===== src/rtl/stage_mem_pkg.sv =====
// Shared definitions for the memory-access stage.
// Contents: funct3 load/store encodings, default bubble instruction,
// FSM state codes, access-size decode helper and the write-back bundle type.
package stage_mem_pkg;

    // addi x0,x0,0: what write-back sees for a bubble
    localparam logic [31:0] NOP_INSTR_DEFAULT = 32'h0000_0013;

    // Load encodings
    localparam logic [2:0] F3_LB  = 3'b000;
    localparam logic [2:0] F3_LH  = 3'b001;
    localparam logic [2:0] F3_LW  = 3'b010;
    localparam logic [2:0] F3_LBU = 3'b100;
    localparam logic [2:0] F3_LHU = 3'b101;

    // Store encodings
    localparam logic [2:0] F3_SB  = 3'b000;
    localparam logic [2:0] F3_SH  = 3'b001;
    localparam logic [2:0] F3_SW  = 3'b010;

    // Bus sequencer states
    typedef enum logic [0:0] {
        ST_IDLE = 1'b0,
        ST_BUSY = 1'b1
    } state_e;

    typedef enum logic [1:0] {
        SZ_BYTE = 2'd0,
        SZ_HALF = 2'd1,
        SZ_WORD = 2'd2
    } size_e;

    // Everything the write-back stage consumes, registered as one bundle
    typedef struct packed {
        logic        valid;
        logic [31:0] pc;
        logic [31:0] instruction;
        logic [2:0]  funct3;
        logic [31:0] alu_d;
        logic [31:0] mem_d;
        logic [31:0] mem_addr;
        logic        is_ld;
        logic        ld_mis;
        logic        st_mis;
        logic        illegal;
        logic        inst_mis;
    } wb_t;

    // funct3[1] set means word (this also folds the undefined 11x codes into word);
    // otherwise funct3[0] picks half over byte.
    function automatic size_e access_size(input logic [2:0] funct3);
        size_e size;
        if (funct3[1]) begin
            size = SZ_WORD;
        end else if (funct3[0]) begin
            size = SZ_HALF;
        end else begin
            size = SZ_BYTE;
        end
        return size;
    endfunction

endpackage


===== src/rtl/stage_mem_align.sv =====
// mem_align: combinational lane logic for the memory-access stage.
// Ports:
//   funct3     in  3   access size/sign
//   addr_lo    in  2   low effective-address bits
//   st_data    in  32  raw store data (rs2)
//   ld_raw     in  32  raw bus read word
//   sel        out 4   byte enables for the access
//   st_dat     out 32  store data replicated across lanes
//   ld_dat     out 32  selected and sign/zero-extended load value
//   misaligned out 1   access does not fit its natural alignment
module mem_align
    import stage_mem_pkg::*;
(
    input  logic [2:0]  funct3,
    input  logic [1:0]  addr_lo,
    input  logic [31:0] st_data,
    input  logic [31:0] ld_raw,
    output logic [3:0]  sel,
    output logic [31:0] st_dat,
    output logic [31:0] ld_dat,
    output logic        misaligned
);

    logic [31:0] shifted_s;
    logic [7:0]  byte_s;
    logic [15:0] half_s;
    logic        sign_en_s;

    // Lane selection of the read word; funct3[2] marks the unsigned loads
    always_comb begin
        shifted_s = ld_raw >> {addr_lo, 3'b000};
        byte_s    = shifted_s[7:0];
        half_s    = addr_lo[1] ? ld_raw[31:16] : ld_raw[15:0];
        sign_en_s = ~funct3[2];
    end

    // Byte enables, store replication, load extension and misalignment per size
    always_comb begin
        sel        = 4'b0000;
        st_dat     = 32'h0000_0000;
        ld_dat     = 32'h0000_0000;
        misaligned = 1'b0;
        case (access_size(funct3))
            SZ_BYTE: begin
                sel        = 4'b0001 << addr_lo;
                st_dat     = {4{st_data[7:0]}};
                ld_dat     = {{24{byte_s[7] & sign_en_s}}, byte_s};
                misaligned = 1'b0;
            end
            SZ_HALF: begin
                sel        = addr_lo[1] ? 4'b1100 : 4'b0011;
                st_dat     = {2{st_data[15:0]}};
                ld_dat     = {{16{half_s[15] & sign_en_s}}, half_s};
                misaligned = addr_lo[0];
            end
            SZ_WORD: begin
                sel        = 4'b1111;
                st_dat     = st_data;
                ld_dat     = ld_raw;
                misaligned = |addr_lo;
            end
            default: begin
                sel        = 4'b0000;
                st_dat     = 32'h0000_0000;
                ld_dat     = 32'h0000_0000;
                misaligned = 1'b0;
            end
        endcase
    end

endmodule


===== src/rtl/stage_mem.sv =====
// stage_mem: memory-access pipeline stage feeding write-back.
// Issues loads/stores on a Wishbone-classic data port, aligns load data,
// flags misaligned accesses and registers the whole write-back bundle.
// Ports:
//   clk_i, rst_i (async active-low)
//   execute side : valid_i, pc_i, instruction_i, funct3_i, alu_d_i, st_d_i,
//                  is_ld_mem_i, is_st_mem_i, e_illegal_inst_i, e_inst_addr_mis_i
//   control      : flush_i (kill from write-back), stall_o (hold upstream)
//   data bus     : dport_addr_o, dport_dat_o, dport_sel_o, dport_we_o,
//                  dport_cyc_o, dport_stb_o, dport_dat_i, dport_ack_i
//   write-back   : valid_o, pc_o, instruction_o, funct3_o, alu_d_o, mem_d_o,
//                  mem_addr_o, is_ld_mem_o, e_ld_addr_mis_o, e_st_addr_mis_o,
//                  e_illegal_inst_o, e_inst_addr_mis_o
module stage_mem
    import stage_mem_pkg::*;
#(
    parameter logic [31:0] NOP_INSTR = NOP_INSTR_DEFAULT
) (
    input  logic        clk_i,
    input  logic        rst_i,
    input  logic        valid_i,
    input  logic [31:0] pc_i,
    input  logic [31:0] instruction_i,
    input  logic [2:0]  funct3_i,
    input  logic [31:0] alu_d_i,
    input  logic [31:0] st_d_i,
    input  logic        is_ld_mem_i,
    input  logic        is_st_mem_i,
    input  logic        e_illegal_inst_i,
    input  logic        e_inst_addr_mis_i,
    input  logic        flush_i,
    output logic        stall_o,
    output logic [31:0] dport_addr_o,
    output logic [31:0] dport_dat_o,
    output logic [3:0]  dport_sel_o,
    output logic        dport_we_o,
    output logic        dport_cyc_o,
    output logic        dport_stb_o,
    input  logic [31:0] dport_dat_i,
    input  logic        dport_ack_i,
    output logic        valid_o,
    output logic [31:0] pc_o,
    output logic [31:0] instruction_o,
    output logic [2:0]  funct3_o,
    output logic [31:0] alu_d_o,
    output logic [31:0] mem_d_o,
    output logic [31:0] mem_addr_o,
    output logic        is_ld_mem_o,
    output logic        e_ld_addr_mis_o,
    output logic        e_st_addr_mis_o,
    output logic        e_illegal_inst_o,
    output logic        e_inst_addr_mis_o
);

    state_e      state_r, next_state_s;
    logic        flush_pend_r;

    // Bus request held stable for the whole cycle
    logic [31:0] bus_addr_r, bus_dat_r;
    logic [3:0]  bus_sel_r;
    logic        bus_we_r, bus_cyc_r;

    // Snapshot of the instruction owning the bus cycle
    logic [31:0] req_pc_r, req_instr_r, req_alu_r;
    logic [2:0]  req_funct3_r;
    logic        req_is_ld_r;

    wb_t         wb_r, wb_next_s;

    logic        is_mem_s, mem_req_s, start_s, done_s, stall_s;
    logic [2:0]  align_funct3_s;
    logic [1:0]  align_addr_lo_s;
    logic [3:0]  align_sel_s;
    logic [31:0] align_st_dat_s, align_ld_dat_s;
    logic        align_mis_s;

    // While busy the aligner decodes the captured request (for load extraction);
    // while idle it decodes the live inputs (for lanes and misalignment).
    always_comb begin
        if (state_r == ST_BUSY) begin
            align_funct3_s  = req_funct3_r;
            align_addr_lo_s = req_alu_r[1:0];
        end else begin
            align_funct3_s  = funct3_i;
            align_addr_lo_s = alu_d_i[1:0];
        end
    end

    mem_align u_mem_align (
        .funct3     (align_funct3_s),
        .addr_lo    (align_addr_lo_s),
        .st_data    (st_d_i),
        .ld_raw     (dport_dat_i),
        .sel        (align_sel_s),
        .st_dat     (align_st_dat_s),
        .ld_dat     (align_ld_dat_s),
        .misaligned (align_mis_s)
    );

    // Decide whether the presented instruction needs a bus cycle
    always_comb begin
        is_mem_s  = is_ld_mem_i | is_st_mem_i;
        mem_req_s = valid_i & is_mem_s & ~align_mis_s & ~e_illegal_inst_i
                  & ~e_inst_addr_mis_i & ~flush_i;
    end

    // Next state, stall and the write-back bundle to register this cycle
    always_comb begin
        next_state_s          = state_r;
        start_s               = 1'b0;
        done_s                = 1'b0;
        stall_s               = 1'b0;
        wb_next_s             = '0;
        wb_next_s.instruction = NOP_INSTR;
        case (state_r)
            ST_IDLE: begin
                if (mem_req_s) begin
                    next_state_s = ST_BUSY;
                    start_s      = 1'b1;
                    stall_s      = 1'b1;
                end else if (valid_i && !flush_i) begin
                    // Single-cycle pass: non-memory, misaligned or pre-faulted
                    wb_next_s.valid       = 1'b1;
                    wb_next_s.pc          = pc_i;
                    wb_next_s.instruction = instruction_i;
                    wb_next_s.funct3      = funct3_i;
                    wb_next_s.alu_d       = alu_d_i;
                    wb_next_s.mem_d       = 32'h0000_0000;
                    wb_next_s.mem_addr    = alu_d_i;
                    wb_next_s.is_ld       = is_ld_mem_i;
                    wb_next_s.ld_mis      = is_ld_mem_i & align_mis_s;
                    wb_next_s.st_mis      = is_st_mem_i & align_mis_s;
                    wb_next_s.illegal     = e_illegal_inst_i;
                    wb_next_s.inst_mis    = e_inst_addr_mis_i;
                end else begin
                    next_state_s = ST_IDLE;
                end
            end
            ST_BUSY: begin
                if (dport_ack_i) begin
                    next_state_s = ST_IDLE;
                    done_s       = 1'b1;
                    // A flush seen at any point of the bus cycle discards the result
                    if (!(flush_pend_r || flush_i)) begin
                        wb_next_s.valid       = 1'b1;
                        wb_next_s.pc          = req_pc_r;
                        wb_next_s.instruction = req_instr_r;
                        wb_next_s.funct3      = req_funct3_r;
                        wb_next_s.alu_d       = req_alu_r;
                        wb_next_s.mem_d       = req_is_ld_r ? align_ld_dat_s : 32'h0000_0000;
                        wb_next_s.mem_addr    = req_alu_r;
                        wb_next_s.is_ld       = req_is_ld_r;
                    end else begin
                        wb_next_s.valid = 1'b0;
                    end
                end else begin
                    stall_s = 1'b1;
                end
            end
            default: begin
                next_state_s = ST_IDLE;
            end
        endcase
    end

    // FSM state register
    always_ff @(posedge clk_i or negedge rst_i) begin
        if (!rst_i) begin
            state_r <= ST_IDLE;
        end else begin
            state_r <= next_state_s;
        end
    end

    // Remember a flush that arrives while the bus cycle is still in flight
    always_ff @(posedge clk_i or negedge rst_i) begin
        if (!rst_i) begin
            flush_pend_r <= 1'b0;
        end else if (done_s || start_s) begin
            flush_pend_r <= 1'b0;
        end else if (state_r == ST_BUSY && flush_i) begin
            flush_pend_r <= 1'b1;
        end else begin
            flush_pend_r <= flush_pend_r;
        end
    end

    // Bus request registers: loaded on start, cyc/we dropped after ack
    always_ff @(posedge clk_i or negedge rst_i) begin
        if (!rst_i) begin
            bus_addr_r <= 32'h0000_0000;
            bus_dat_r  <= 32'h0000_0000;
            bus_sel_r  <= 4'b0000;
            bus_we_r   <= 1'b0;
            bus_cyc_r  <= 1'b0;
        end else if (start_s) begin
            bus_addr_r <= {alu_d_i[31:2], 2'b00};
            bus_dat_r  <= align_st_dat_s;
            bus_sel_r  <= align_sel_s;
            bus_we_r   <= is_st_mem_i;
            bus_cyc_r  <= 1'b1;
        end else if (done_s) begin
            bus_we_r   <= 1'b0;
            bus_cyc_r  <= 1'b0;
        end else begin
            bus_cyc_r  <= bus_cyc_r;
        end
    end

    // Capture the owning instruction so upstream changes cannot corrupt the result
    always_ff @(posedge clk_i or negedge rst_i) begin
        if (!rst_i) begin
            req_pc_r     <= 32'h0000_0000;
            req_instr_r  <= 32'h0000_0000;
            req_alu_r    <= 32'h0000_0000;
            req_funct3_r <= 3'b000;
            req_is_ld_r  <= 1'b0;
        end else if (start_s) begin
            req_pc_r     <= pc_i;
            req_instr_r  <= instruction_i;
            req_alu_r    <= alu_d_i;
            req_funct3_r <= funct3_i;
            req_is_ld_r  <= is_ld_mem_i;
        end else begin
            req_is_ld_r  <= req_is_ld_r;
        end
    end

    // Write-back output register
    always_ff @(posedge clk_i or negedge rst_i) begin
        if (!rst_i) begin
            wb_r             <= '0;
            wb_r.instruction <= NOP_INSTR;
        end else begin
            wb_r <= wb_next_s;
        end
    end

    assign stall_o           = stall_s;
    assign dport_addr_o      = bus_addr_r;
    assign dport_dat_o       = bus_dat_r;
    assign dport_sel_o       = bus_sel_r;
    assign dport_we_o        = bus_we_r;
    assign dport_cyc_o       = bus_cyc_r;
    assign dport_stb_o       = bus_cyc_r;

    assign valid_o           = wb_r.valid;
    assign pc_o              = wb_r.pc;
    assign instruction_o     = wb_r.instruction;
    assign funct3_o          = wb_r.funct3;
    assign alu_d_o           = wb_r.alu_d;
    assign mem_d_o           = wb_r.mem_d;
    assign mem_addr_o        = wb_r.mem_addr;
    assign is_ld_mem_o       = wb_r.is_ld;
    assign e_ld_addr_mis_o   = wb_r.ld_mis;
    assign e_st_addr_mis_o   = wb_r.st_mis;
    assign e_illegal_inst_o  = wb_r.illegal;
    assign e_inst_addr_mis_o = wb_r.inst_mis;

endmodule


===== config.mk =====
export PLATFORM = asap7
export DESIGN_NAME = stage_mem
export DESIGN_NICKNAME = d
export VERILOG_FILES = /design/src/rtl/stage_mem_pkg.sv /design/src/rtl/stage_mem_align.sv /design/src/rtl/stage_mem.sv
export SDC_FILE = /design/constraint.sdc
export NUM_CORES = 1
export LEC_CHECK = 0
export BUFFER_PORTS_ARGS = -buffer_cell BUFx2_ASAP7_75t_R
export CAP_MARGIN = 10
export CORE_ASPECT_RATIO = 2
export CORE_UTILIZATION = 33
export CORNER = TC
export DETAILED_ROUTE_END_ITERATION = 7
export GPL_TIMING_DRIVEN = 1
export HOLD_SLACK_MARGIN = 15.0
export MAX_ROUTING_LAYER = M5
export SYNTH_ARGS = -nofsm -noshare
export SYNTH_HDL_FRONTEND = slang
export SYNTH_SLANG_ARGS = --single-unit

===== constraint.sdc =====
# times in ps, capacitances in fF
create_clock -name clk_i -period 430 [get_ports clk_i]
set_input_delay 129 -clock clk_i [delete_from_list [all_inputs] [get_ports clk_i]]
set_output_delay 129 -clock clk_i [all_outputs]
set_load 2 [all_outputs]

==> results of run 1 <==
==> worst max-delay path: stages, from the launching register on <==
cell and delay [ps]:
DFFASRHQNx1 72, BUFx6f 29, OR2x2 26, AO22x2 28, AO221x2 39, NAND2x2 18
NAND2x2 13, BUFx6f 19
==> state kept, by name, indices dropped and copies added, names as in the netlist, 3 cells and up <==
name           cells
req_alu_r         32
req_funct3_r       3
pc_o              32
alu_d_o           32
req_instr_r       32
instruction_o     32
req_pc_r          32
dport_sel_o        4
mem_d_o           32
dport_dat_o       32
funct3_o           3
==> area by class of cell <==
class	instances	share of cell area
clock buffer	20	0.0219
clock inverter	6	0.00357
inverter	282	0.0521
multi-input combinational	589	0.249
sequential	277	0.443
tap	250	0.0307
tie	279	0.0514
timing repair buffer	456	0.149
==> path summary, 6_finish.rpt <==
path                            endpoint  slack [ps]  cells after the start
min reg2reg                  dport_cyc_o          58                      1
max in group asynchronous   req_pc_r[25]         244                      2
min                        req_alu_r[16]          56                      1
min in group clk_i           dport_cyc_o          58                      1
max                              stall_o         -31                      7
max reg2reg                      pc_o[5]         0.2                     10
==> power breakdown <==
| part | total (mW) | leakage (nW) | switching (mW) | internal [mW] |
|---|---|---|---|---|
| clock | 0.541 | 8.89 | 0.278 | 0.263 |
| sequential | 0.776 | 44.0 | 0.0461 | 0.730 |
| combinational | 0.524 | 109 | 0.290 | 0.234 |
| total | 1.84 | 162 | 0.613 | 1.23 |
==> metal layers <==
layer	GRT usage	vias to the layer above	routed length (um)
M7	-	-	0
M6	-	0	0
M5	0.0310	0	247
M4	0.0278	191	569
M3	0.200	1142	2780
M2	0.192	8264	1820
M1	-	5200	-
==> logic make-up (layout without fill, tap and decap cells) <==
kind of cell    after synthesis  in the layout  synth area share
compound gates              381            381             0.211
buf+inv                     450            764             0.140
flops                       277            277             0.551
other cells                   2            279          0.000459
simple gates                208            208            0.0983
==> cell usage in the layout (no fill, tap or decap), drive strengths merged <==
| cell type | n |
|---|---|
| DFFASRHQN | 277 |
| BUF | 476 |
| NOR2 | 2 |
| AND5 | 1 |
| AO221 | 4 |
| AND3 | 141 |
| AND2 | 11 |
| OR2 | 4 |
| AO22 | 1 |
| CKINVDC | 1 |
| OA21 | 61 |
| AO31 | 1 |
| AO222 | 4 |
| TIEHI | 277 |
| AO21 | 177 |
| OR3 | 3 |
| NOR3 | 1 |
| AND4 | 14 |
| AOI21 | 10 |
| OA211 | 3 |
| OA31 | 10 |
| AO32 | 107 |
| NAND2 | 31 |
| TIELO | 2 |
| OAI21 | 3 |
| INV | 287 |
==> what timing repair did <==
action,4_1_cts,5_1_grt
setup endpoints to repair,1,30
gates cloned,2,0
gates resized for setup,1,2
setup buffers,6,1
pin swaps,4,9
==> through the flow <==
| stage | instances | setup TNS, ps | utilization |
|---|---|---|---|
| 3_5_place_dp | 2124 | 0 | 0.402 |
| 5_1_grt | 2159 | -51.8 | 0.414 |
| 6_report | 2159 | -31.2 | 0.414 |
| 3_3_place_gp | 2124 | 0 | 0.402 |
| 2_1_floorplan | 1595 | 0 | - |
| 4_1_cts | 2158 | -32.6 | 0.414 |
==> summary.txt, run 1 <==
Status
  – Status: finished with violations
  – Failing checks: slew limit, setup timing

Die
  – Die Height: 36.0 um
  – Cell Rows: 125
  – Die area: 684 sq um
  – Core area: 572 sq um
  – Initial Utilization: 0.333
  – # IOs: 413
  – Die X: 19.0 um

Synth
  – Yosys warnings: 1
  – Most frequent cell after synthesis: INVx1
  – Async SR Flop Fraction: 1.00
  – Primary FF master, synth: DFFASRHQNx1
  – Synth cell types: 32
  – Register area share after synthesis: 0.551
  – Synth Area per Inst: 0.145 sq um
  – Top-area cell type share of the netlist area: 0.551
  – Post-synth top area cell: DFFASRHQNx1
  – Top cells by area, synth: DFFASRHQNx1 55%, AO21x1 8.1%, AND3x1 6.5%
  – Commonest cells post-synth: 281 x INVx1, 277 x DFFASRHQNx1, 177 x AO21x1
  – Post-Syn Instances: 1318
  – Number of synthesized register bits: 277
  – Syn Std Cell Area: 191 sq um

Drt
  – DRC viols: 0
  – ANT nets after route: 0
  – Vias: 14800
  – DRT Pass-1 Iters: 4
  – Post-Route WL: 5420 um
  – Routed vias/inst: 6.85
  – Wirelength per Cell: 2.51 um
  – Detailed Route Iter0 Violations: 397

Placed design
  – Detailed placement HPWL: 3880 um
  – Count of port buffers added during placement: 410
  – Place WS: 11.7 ps
  – DP Area: 230 sq um
  – Gpl congestion: 0.615

CTS
  – Skew-Pair Late Insertion Delay: 88 ps
  – TritonCTS clock tree: done
  – CTS Buffer Depth: 3
  – H-Tree Depth: 1
  – # hold bufs at CTS: 0
  – Root Driver: BUFx8
  – Reg clk slew, reported paths: 19 ps
  – Sink Count: 277
  – CTS Buf Count: 15

STA
  – Clk_skew: 9.34 ps
  – Slew HR: -0.0600
  – Slew Viols, Final: 24
  – Setup-failing EPs final: 1
  – Final min period: 461 ps
  – Final Cycle Share: 1.07
  – Measured slew at the worst slew-check pin: 339 ps
  – Worst setup margin: -31.2 ps
  – Fmax: 2170 MHz
  – Final hold vios: 0
  – RSZ-0062 raised after global routing: yes
  – Hold WS: 55.6 ps

Final layout
  – # diodes: 0
  – Final nets: 2072
  – Post-route cell area: 237 sq um
  – Area of the multi-input gates: 59.1 sq um
  – Synth-to-layout area growth: 24.4%
  – Fraction of layout cells with a size suffix above 1: 0.316
  – Sequential Area: 105 sq um
  – Fillers: 2864

Power and ir drop
  – Lkg Pwr: 162 nW
  – Peak supply drop: 2.77 mV
  – Power Total: 1.84 mW
  – Power per cell area: 7760 nW/um^2

Worst setup path
  – Critical path peak fanout: 5
  – Worst r2r src: state_r
  – Critical Path Source: state_r
  – Setup crit start kind: flop
  – Setup CP Type: flop to output pin
  – Critical Path AT: 332 ps
  – CP required: 301 ps
  – Critical Path End Type: output pin

Flow run
  – Max-Cap Viols: 0

GRT
  – Largest net degree at the start of global routing: 139
  – Vias in the first global route: 13700
  – Total gr overflow: 0
  – First-pass GRT wire length: 8010 um
  – GRT Overall Usage: 0.121

Worst hold path
  – Hold Crit Class: input port to async pin
(Power assumes the default switching activity.)
==> run 2, diff against run 1 <==
ABC_AREA = 1   (was unset)
==> run 2 against run 1 <==
Clock power rose by 7.0%. Via count about the same. Global-route usage is 0.91 points lower. Clock skew down 0.12 ps. The run ends with setup timing unresolved. Worst hold slack worse by 14 ps. Critical path type unchanged. Die area rose by 9.5%.
==> summary.txt, run 2 <==
Status
  – Status: finished with violations (unchanged)
  – Failing checks: setup timing (was slew limit, setup timing)

Drt
  – Routed vias/inst: 5.94 (was 6.85)
  – Detailed Route Iter0 Violations: 259 (was 397)
  – Post-Route WL: 5350 um (was 5420 um)
  – Wirelength per Cell: 2.15 um (was 2.51 um)
  – DRT Pass-1 Iters: 4 (unchanged)
  – DRC viols: 0 (unchanged)
  – Wire length on M2: 1830 um (was 1820 um)
  – Vias: 14800 (about the same)
  – M4 wire length: 471 um (was 569 um)
  – ANT nets after route: 0 (unchanged)
  – WL M3: 2800 um (was 2780 um)

Placed design
  – Gpl congestion: 0.604 (was 0.615)
  – Place WS: 3.15 ps (was 11.7 ps)
  – Count of port buffers added during placement: 410 (unchanged)
  – Detailed placement HPWL: 4090 um (was 3880 um)

Power and ir drop
  – Sequential share of power: 0.394 (was 0.422)
  – Lkg Pwr: 188 nW (was 162 nW)
  – Peak supply drop: 2.72 mV (was 2.77 mV)
  – Power Total: 1.88 mW (was 1.84 mW)
  – Clock power frac: 0.308 (was 0.294)
  – Power per cell area: 7120 nW/um^2 (was 7760 nW/um^2)
  – Sw Share: 0.351 (was 0.333)
  – Combinational power share: 0.298 (was 0.285)
  – Internal: 1.22 mW (was 1.23 mW)
  – P_sw: 661 uW (was 613 uW)

GRT
  – First-pass GRT wire length: 8100 um (was 8010 um)
  – Vias in the first global route: 14600 (was 13700)
  – Largest net degree at the start of global routing: 101 (was 139)
  – Total gr overflow: 0 (unchanged)
  – GRT Overall Usage: 0.112 (was 0.121)

Worst setup path
  – Critical Path End Type: output pin (unchanged)
  – Critical Path AT: 349 ps (was 332 ps)
  – Setup crit start kind: flop (unchanged)
  – Setup CP Type: flop to output pin (unchanged)
  – CP required: 301 ps (about the same)
  – Critical path peak fanout: 8 (was 5)

CTS
  – Reg clk slew, reported paths: 21 ps (was 19 ps)
  – CTS Buffer Depth: 3 (unchanged)
  – Sink Count: 277 (unchanged)
  – TritonCTS clock tree: done (unchanged)
  – H-Tree Depth: 1 (unchanged)
  – # hold bufs at CTS: 0 (unchanged)
  – Root Driver: BUFx8 (unchanged)
  – Skew-Pair Late Insertion Delay: 88 ps (about the same)
  – CTS Buf Count: 16 (was 15)

STA
  – Slew HR: 0.462 (was -0.0600)
  – Measured slew at the worst slew-check pin: 172 ps (was 339 ps)
  – Final Cycle Share: 1.11 (was 1.07)
  – Slew Viols, Final: 0 (was 24)
  – Clk_skew: 9.22 ps (was 9.34 ps)
  – Fmax: 2090 MHz (was 2170 MHz)
  – Setup TNS: -48.2 ps (was -31.2 ps)
  – Final min period: 478 ps (was 461 ps)
  – Worst setup margin: -48.2 ps (was -31.2 ps)
  – Hold WS: 41.5 ps (was 55.6 ps)
  – Final hold vios: 0 (unchanged)
  – Setup-failing EPs final: 1 (unchanged)
  – RSZ-0062 raised after global routing: yes (unchanged)

Die
  – Core area: 630 sq um (was 572 sq um)
  – Cell Rows: 131 (was 125)
  – Initial Utilization: 0.334 (was 0.333)
  – Die X: 19.9 um (was 19.0 um)
  – # IOs: 413 (unchanged)
  – Die area: 749 sq um (was 684 sq um)
  – Die Height: 37.7 um (was 36.0 um)

Synth
  – Synth Area per Inst: 0.133 sq um (was 0.145 sq um)
  – Post-synth top area cell: DFFASRHQNx1 (unchanged)
  – Register area share after synthesis: 0.499 (was 0.551)
  – Commonest cells post-synth: 405 x NAND2x1, 324 x INVx1, 277 x DFFASRHQNx1 (was 281 x INVx1, 277 x DFFASRHQNx1, 177 x AO21x1)
  – Top-area cell type share of the netlist area: 0.499 (was 0.551)
  – Most frequent cell after synthesis: NAND2x1 (was INVx1)
  – Yosys warnings: 1 (unchanged)
  – Async SR Flop Fraction: 1.00 (unchanged)
  – Synth cell types: 29 (was 32)
  – Syn Std Cell Area: 210 sq um (was 191 sq um)
  – Number of synthesized register bits: 277 (unchanged)
  – Primary FF master, synth: DFFASRHQNx1 (unchanged)
  – Post-Syn Instances: 1585 (was 1318)
  – Top cells by area, synth: DFFASRHQNx1 50%, NAND2x1 17%, INVx1 6.7% (was DFFASRHQNx1 55%, AO21x1 8.1%, AND3x1 6.5%)

Final layout
  – Sequential Area: 105 sq um (unchanged)
  – Fraction of layout cells with a size suffix above 1: 0.285 (was 0.316)
  – Most common library cell in the layout ignoring fill and taps: BUFx2 (unchanged)
  – Area of the multi-input gates: 79.8 sq um (was 59.1 sq um)
  – # diodes: 0 (unchanged)
  – Final Core Density: 0.419 (was 0.414)
  – Final nets: 2393 (was 2072)
  – Synth-to-layout area growth: 25.5% (was 24.4%)
  – Commonest cells after routing, fill and taps aside: 409 x BUFx2, 404 x NAND2x1, 323 x INVx1, 277 x DFFASRHQNx1, 277 x TIEHIx1 (was 411 x BUFx2, 281 x INVx1, 277 x DFFASRHQNx1, 277 x TIEHIx1, 177 x AO21x1)
  – Fillers: 3184 (was 2864)

Flow run
  – Max-Cap Viols: 0 (unchanged)

Worst hold path
  – Hold Crit Class: input port to async pin (unchanged)
==> run 2: cell types whose count changed in the layout (fill, tap and decap cells not counted), sizes merged, moves of 58 or more <==
cell   delta
AND2    +100
OA21     -58
AO21     -66
AND3    -131
NAND2   +376
AO32    -107
==> run 2: cell type report <==
| cell class | count | share of cell area |
|---|---|---|
| flip-flops and latches | 277 | 0.398 |
| multi-input cells | 839 | 0.302 |
| repair buffers | 482 | 0.146 |
| inverters | 326 | 0.0543 |
| tie cells | 279 | 0.0462 |
| well taps | 262 | 0.0289 |
| clock buffers | 22 | 0.0222 |
| clock inverters | 5 | 0.00304 |
==> run 2: worst paths after layout <==
kind	from	cells after the start	endpoint	slack, ps
max	state_r	10	stall_o	-48
min	rst_i	1	dport_dat_o[16]	41
max reg2reg	state_r	12	req_alu_r[22]	27
min reg2reg	req_instr_r[1]	1	instruction_o[1]	57
max in group asynchronous	rst_i	2	req_pc_r[14]	260
min in group clk_i	req_instr_r[1]	1	instruction_o[1]	57
==> run 2: power by group through the flow <==
stage               logic (mW)  registers [mW]  clock network [mW]
CTS                      0.566           0.742               0.591
finish                   0.561           0.741               0.579
global placement         0.555           0.755                   0
detailed placement       0.560           0.756                   0
global route             0.594           0.745               0.613
floorplan                0.411           0.750                   0
==> run 2: kinds of logic after synthesis <==
logic type,count (synthesis),synth area share
other,2,0.000416
AOI/OAI and AO/OA,248,0.129
buffers and inverters,467,0.122
DFF,277,0.499
and+or+nand+nor,591,0.250
==> run 2: what timing repair did <==
item                       4_1_cts  5_1_grt
cloned                           0        0
pin swaps                        4        2
setup endpoints to repair        1        1
gates resized for setup          3        0
setup buffers                   10        3
==> run 2: metal layers <==
layer | track usage | vias up | part of all wire
M2 | 0.178 | 8167 | 0.34
M1 | - | 5598 | -
M5 | 0.0270 | 0 | 0.045
M4 | 0.0211 | 190 | 0.088
M6 | - | 0 | 0
M3 | 0.190 | 844 | 0.52
M7 | - | - | 0
==> run 2: metrics by stage <==
step,std cells,area [sq um]
finish,2492,264
global route,2492,264
CTS,2489,264
detailed placement,2452,256
global placement,2452,256
floorplan,1862,223
==> run 2: critical path, stage by stage, from the launching register on <==
cell	delay (ps)
DFFASRHQNx1	66
BUFx10	33
BUFx6f	20
NOR2x2	10
NOR2x2	15
NAND2x2	15
INVx4	9
OAI21x1	20
NOR2x2	17
AO21x1	28
BUFx3	22
==> run 3, diff against run 2 <==
BUFFER_PORTS_ARGS = -buffer_cell BUFx3_ASAP7_75t_R   (was -buffer_cell BUFx2_ASAP7_75t_R)
==> run 3 against run 2 <==
The run still ends with setup timing unresolved. Sequential power barely moved. Largest power group unchanged. Wire length fell by 1.0%. Largest cell class unchanged. Die area unchanged. Clock-buffer cell count rose by 1. Global-route usage shrank 0.097 points. Combinational power rose by 5.9%. First-iteration DRC count decreased by 5.0%. Fmax increased by 0.15%. Power up 1.2%. Utilization up 0.61 points. Critical path type unchanged.
==> summary.txt, run 3 (synthesis gave the netlist of run 2 again) <==
Final layout
  – Final nets: 2376 (was 2393)
  – Fillers: 3266 (was 3184)
  – Non-Filler Instances: 2476 (was 2492)
  – Fraction of layout cells with a size suffix above 1: 0.280 (was 0.285)
  – Synth-to-layout area growth: 27.4% (was 25.5%)
  – # diodes: 0 (unchanged)
  – Most common library cell in the layout ignoring fill and taps: BUFx3 (was BUFx2)
  – Commonest cells after routing, fill and taps aside: 443 x BUFx3, 404 x NAND2x1, 323 x INVx1, 277 x DFFASRHQNx1, 277 x TIEHIx1 (was 409 x BUFx2, 404 x NAND2x1, 323 x INVx1, 277 x DFFASRHQNx1, 277 x TIEHIx1)

Placed design
  – Detailed placement HPWL: 4040 um (was 4090 um)
  – Placed cell count: 2438 (was 2452)
  – Count of port buffers added during placement: 410 (unchanged)
  – Gpl congestion: 0.601 (was 0.604)
  – Place WS: -14.3 ps (was 3.15 ps)

GRT
  – Vias in the first global route: 14500 (was 14600)
  – Total gr overflow: 0 (unchanged)
  – Largest net degree at the start of global routing: 101 (unchanged)
  – First-pass GRT wire length: 8030 um (was 8100 um)
  – GRT Overall Usage: 0.111 (was 0.112)

STA
  – Fmax: 2090 MHz (about the same)
  – Worst setup margin: -47.5 ps (was -48.2 ps)
  – Final hold vios: 0 (unchanged)
  – Setup-failing EPs final: 1 (unchanged)
  – Final Cycle Share: 1.11 (about the same)
  – Clk_skew: 8.05 ps (was 9.22 ps)
  – Measured slew at the worst slew-check pin: 203 ps (was 172 ps)
  – Slew HR: 0.366 (was 0.462)
  – RSZ-0062 raised after global routing: yes (unchanged)
  – Final min period: 477 ps (was 478 ps)
  – Slew Viols, Final: 0 (unchanged)

Worst setup path
  – Slowest stage delay, CP: 64 ps (was 66 ps)
  – Critical Path AT: 348 ps (was 349 ps)
  – CP required: 301 ps (about the same)
  – Critical path peak fanout: 6 (was 8)
  – Worst r2r src: state_r (unchanged)
  – Critical Path Source: state_r (unchanged)
  – Setup CP Type: flop to output pin (unchanged)
  – Critical Path End Type: output pin (unchanged)
  – Setup crit start kind: flop (unchanged)
  – Most used cell, CP: NOR2x2 (unchanged)
  – CP delay by family, top: buffers and inverters (unchanged)
  – CP max stage cell: DFFASRHQNx1 (unchanged)
  – CP Cell Sequence: BUFx10 > BUFx12f > AND2x4 > NOR2x2 > NAND2x2 > INVx4 > OAI21x1 > NOR2x2 > AO21x1 > BUFx3 (was BUFx10 > BUFx6f > NOR2x2 > NOR2x2 > NAND2x2 > INVx4 > OAI21x1 > NOR2x2 > AO21x1 > BUFx3)
  – Buf/Inv on CP: 4 (unchanged)

Drt
  – Post-Route WL: 5290 um (was 5350 um)
  – Routed vias/inst: 5.87 (was 5.94)
  – Detailed Route Iter0 Violations: 246 (was 259)
  – Wirelength per Cell: 2.14 um (was 2.15 um)
  – Vias: 14500 (was 14800)
  – DRT Pass-1 Iters: 4 (unchanged)
  – DRC viols: 0 (unchanged)
  – ANT nets after route: 0 (unchanged)

CTS
  – Reg clk slew, reported paths: 17 ps (was 21 ps)
  – Sink Count: 277 (unchanged)
  – Skew-Pair Late Insertion Delay: 87 ps (was 88 ps)
  – Root Driver: BUFx8 (unchanged)
  – H-Tree Depth: 1 (unchanged)
  – # hold bufs at CTS: 0 (unchanged)
  – CTS Buffer Depth: 3 (unchanged)
  – TritonCTS clock tree: done (unchanged)
  – CTS Buf Count: 16 (unchanged)

Worst hold path
  – Hold Crit Class: input port to async pin (unchanged)

Die
  – Initial Utilization: 0.334 (unchanged)
  – # IOs: 413 (unchanged)
  – Die area: 749 sq um (unchanged)
  – Cell Rows: 131 (unchanged)
  – Die Height: 37.7 um (unchanged)
  – Core area: 630 sq um (unchanged)
  – Die X: 19.9 um (unchanged)

Power and ir drop
  – Lkg Pwr: 203 nW (was 188 nW)
  – Peak supply drop: 2.83 mV (was 2.72 mV)
  – Power per cell area: 7100 nW/um^2 (was 7120 nW/um^2)

Status
  – Failing checks: setup timing (unchanged)
  – Status: finished with violations (unchanged)

Flow run
  – Max-Cap Viols: 0 (unchanged)
==> run 3: worst reg2reg max path, stage delays in order (launching register included) <==
cell	delay (ps)
DFFASRHQNx1	64
BUFx10	30
BUFx12f	20
AND2x4	20
NOR2x2	11
BUFx3	40
OAI21x1	34
AOI21x1	33
NAND2x2	38
BUFx10	38
NAND2x1	41
NAND2x1	16
==> run 3: cell type report <==
| class | count | area (sq um) | share of cell area |
|---|---|---|---|
| well taps | 262 | 7.64 | 0.0285 |
| clock buffers | 23 | 5.82 | 0.0217 |
| clock inverters | 5 | 0.583 | 0.00218 |
| multi-input cells | 839 | 79.8 | 0.298 |
| inverters | 326 | 14.3 | 0.0535 |
| repair buffers | 465 | 42.6 | 0.159 |
| flip-flops and latches | 277 | 105 | 0.392 |
| tie cells | 279 | 12.2 | 0.0455 |
==> run 3: path summary, 6_finish.rpt <==
path	to	slack [ps]	depth (start not counted)
min in group clk_i	flush_pend_r	57	1
worst min register to register	flush_pend_r	57	1
worst min-delay path	dport_dat_o[13]	40	1
max in group asynchronous	alu_d_o[19]	227	2
worst max register to register	req_alu_r[20]	23	11
worst max-delay path	stall_o	-47	10
==> run 3: report_power, final <==
part / switching (mW) / internal, mW / leakage [nW]
Combinational: 0.341 / 0.253 / 150
Clock: 0.278 / 0.290 / 9.70
Sequential: 0.0386 / 0.703 / 43.4
Total: 0.658 / 1.25 / 203
==> run 3: repair_timing <==
item / 4_1_cts / 5_1_grt
gates resized for setup: 5 / 0
pin swaps: 3 / 0
endpoints found under the hold margin: 0 / 0
gates cloned: 0 / 0
setup buffers: 10 / 0
endpoints found under the setup margin: 1 / 1
==> run 3: stage by stage <==
stage	util	total power [mW]	area (sq um)	hold slack, ps	TNS [ps]
after floorplan	-	1.16	223	55.0	-25.8
after global placement	0.413	1.34	260	57.1	-197
after detailed placement	0.413	1.35	260	57.3	-891
after CTS	0.425	1.92	268	43.9	-53.4
after global routing	0.425	1.98	268	30.9	-63.8
final	0.425	1.90	268	39.9	-47.5
==> run 3: metal layers <==
metal  vias to the layer above  wire length (um)  GRT usage
M1                        5565                 -          -
M2                        7994              1810      0.174
M3                         800              2750      0.186
M4                         180               514     0.0271
M5                           0               220     0.0256
M6                           0                 0          -
M7                           -                 0          -
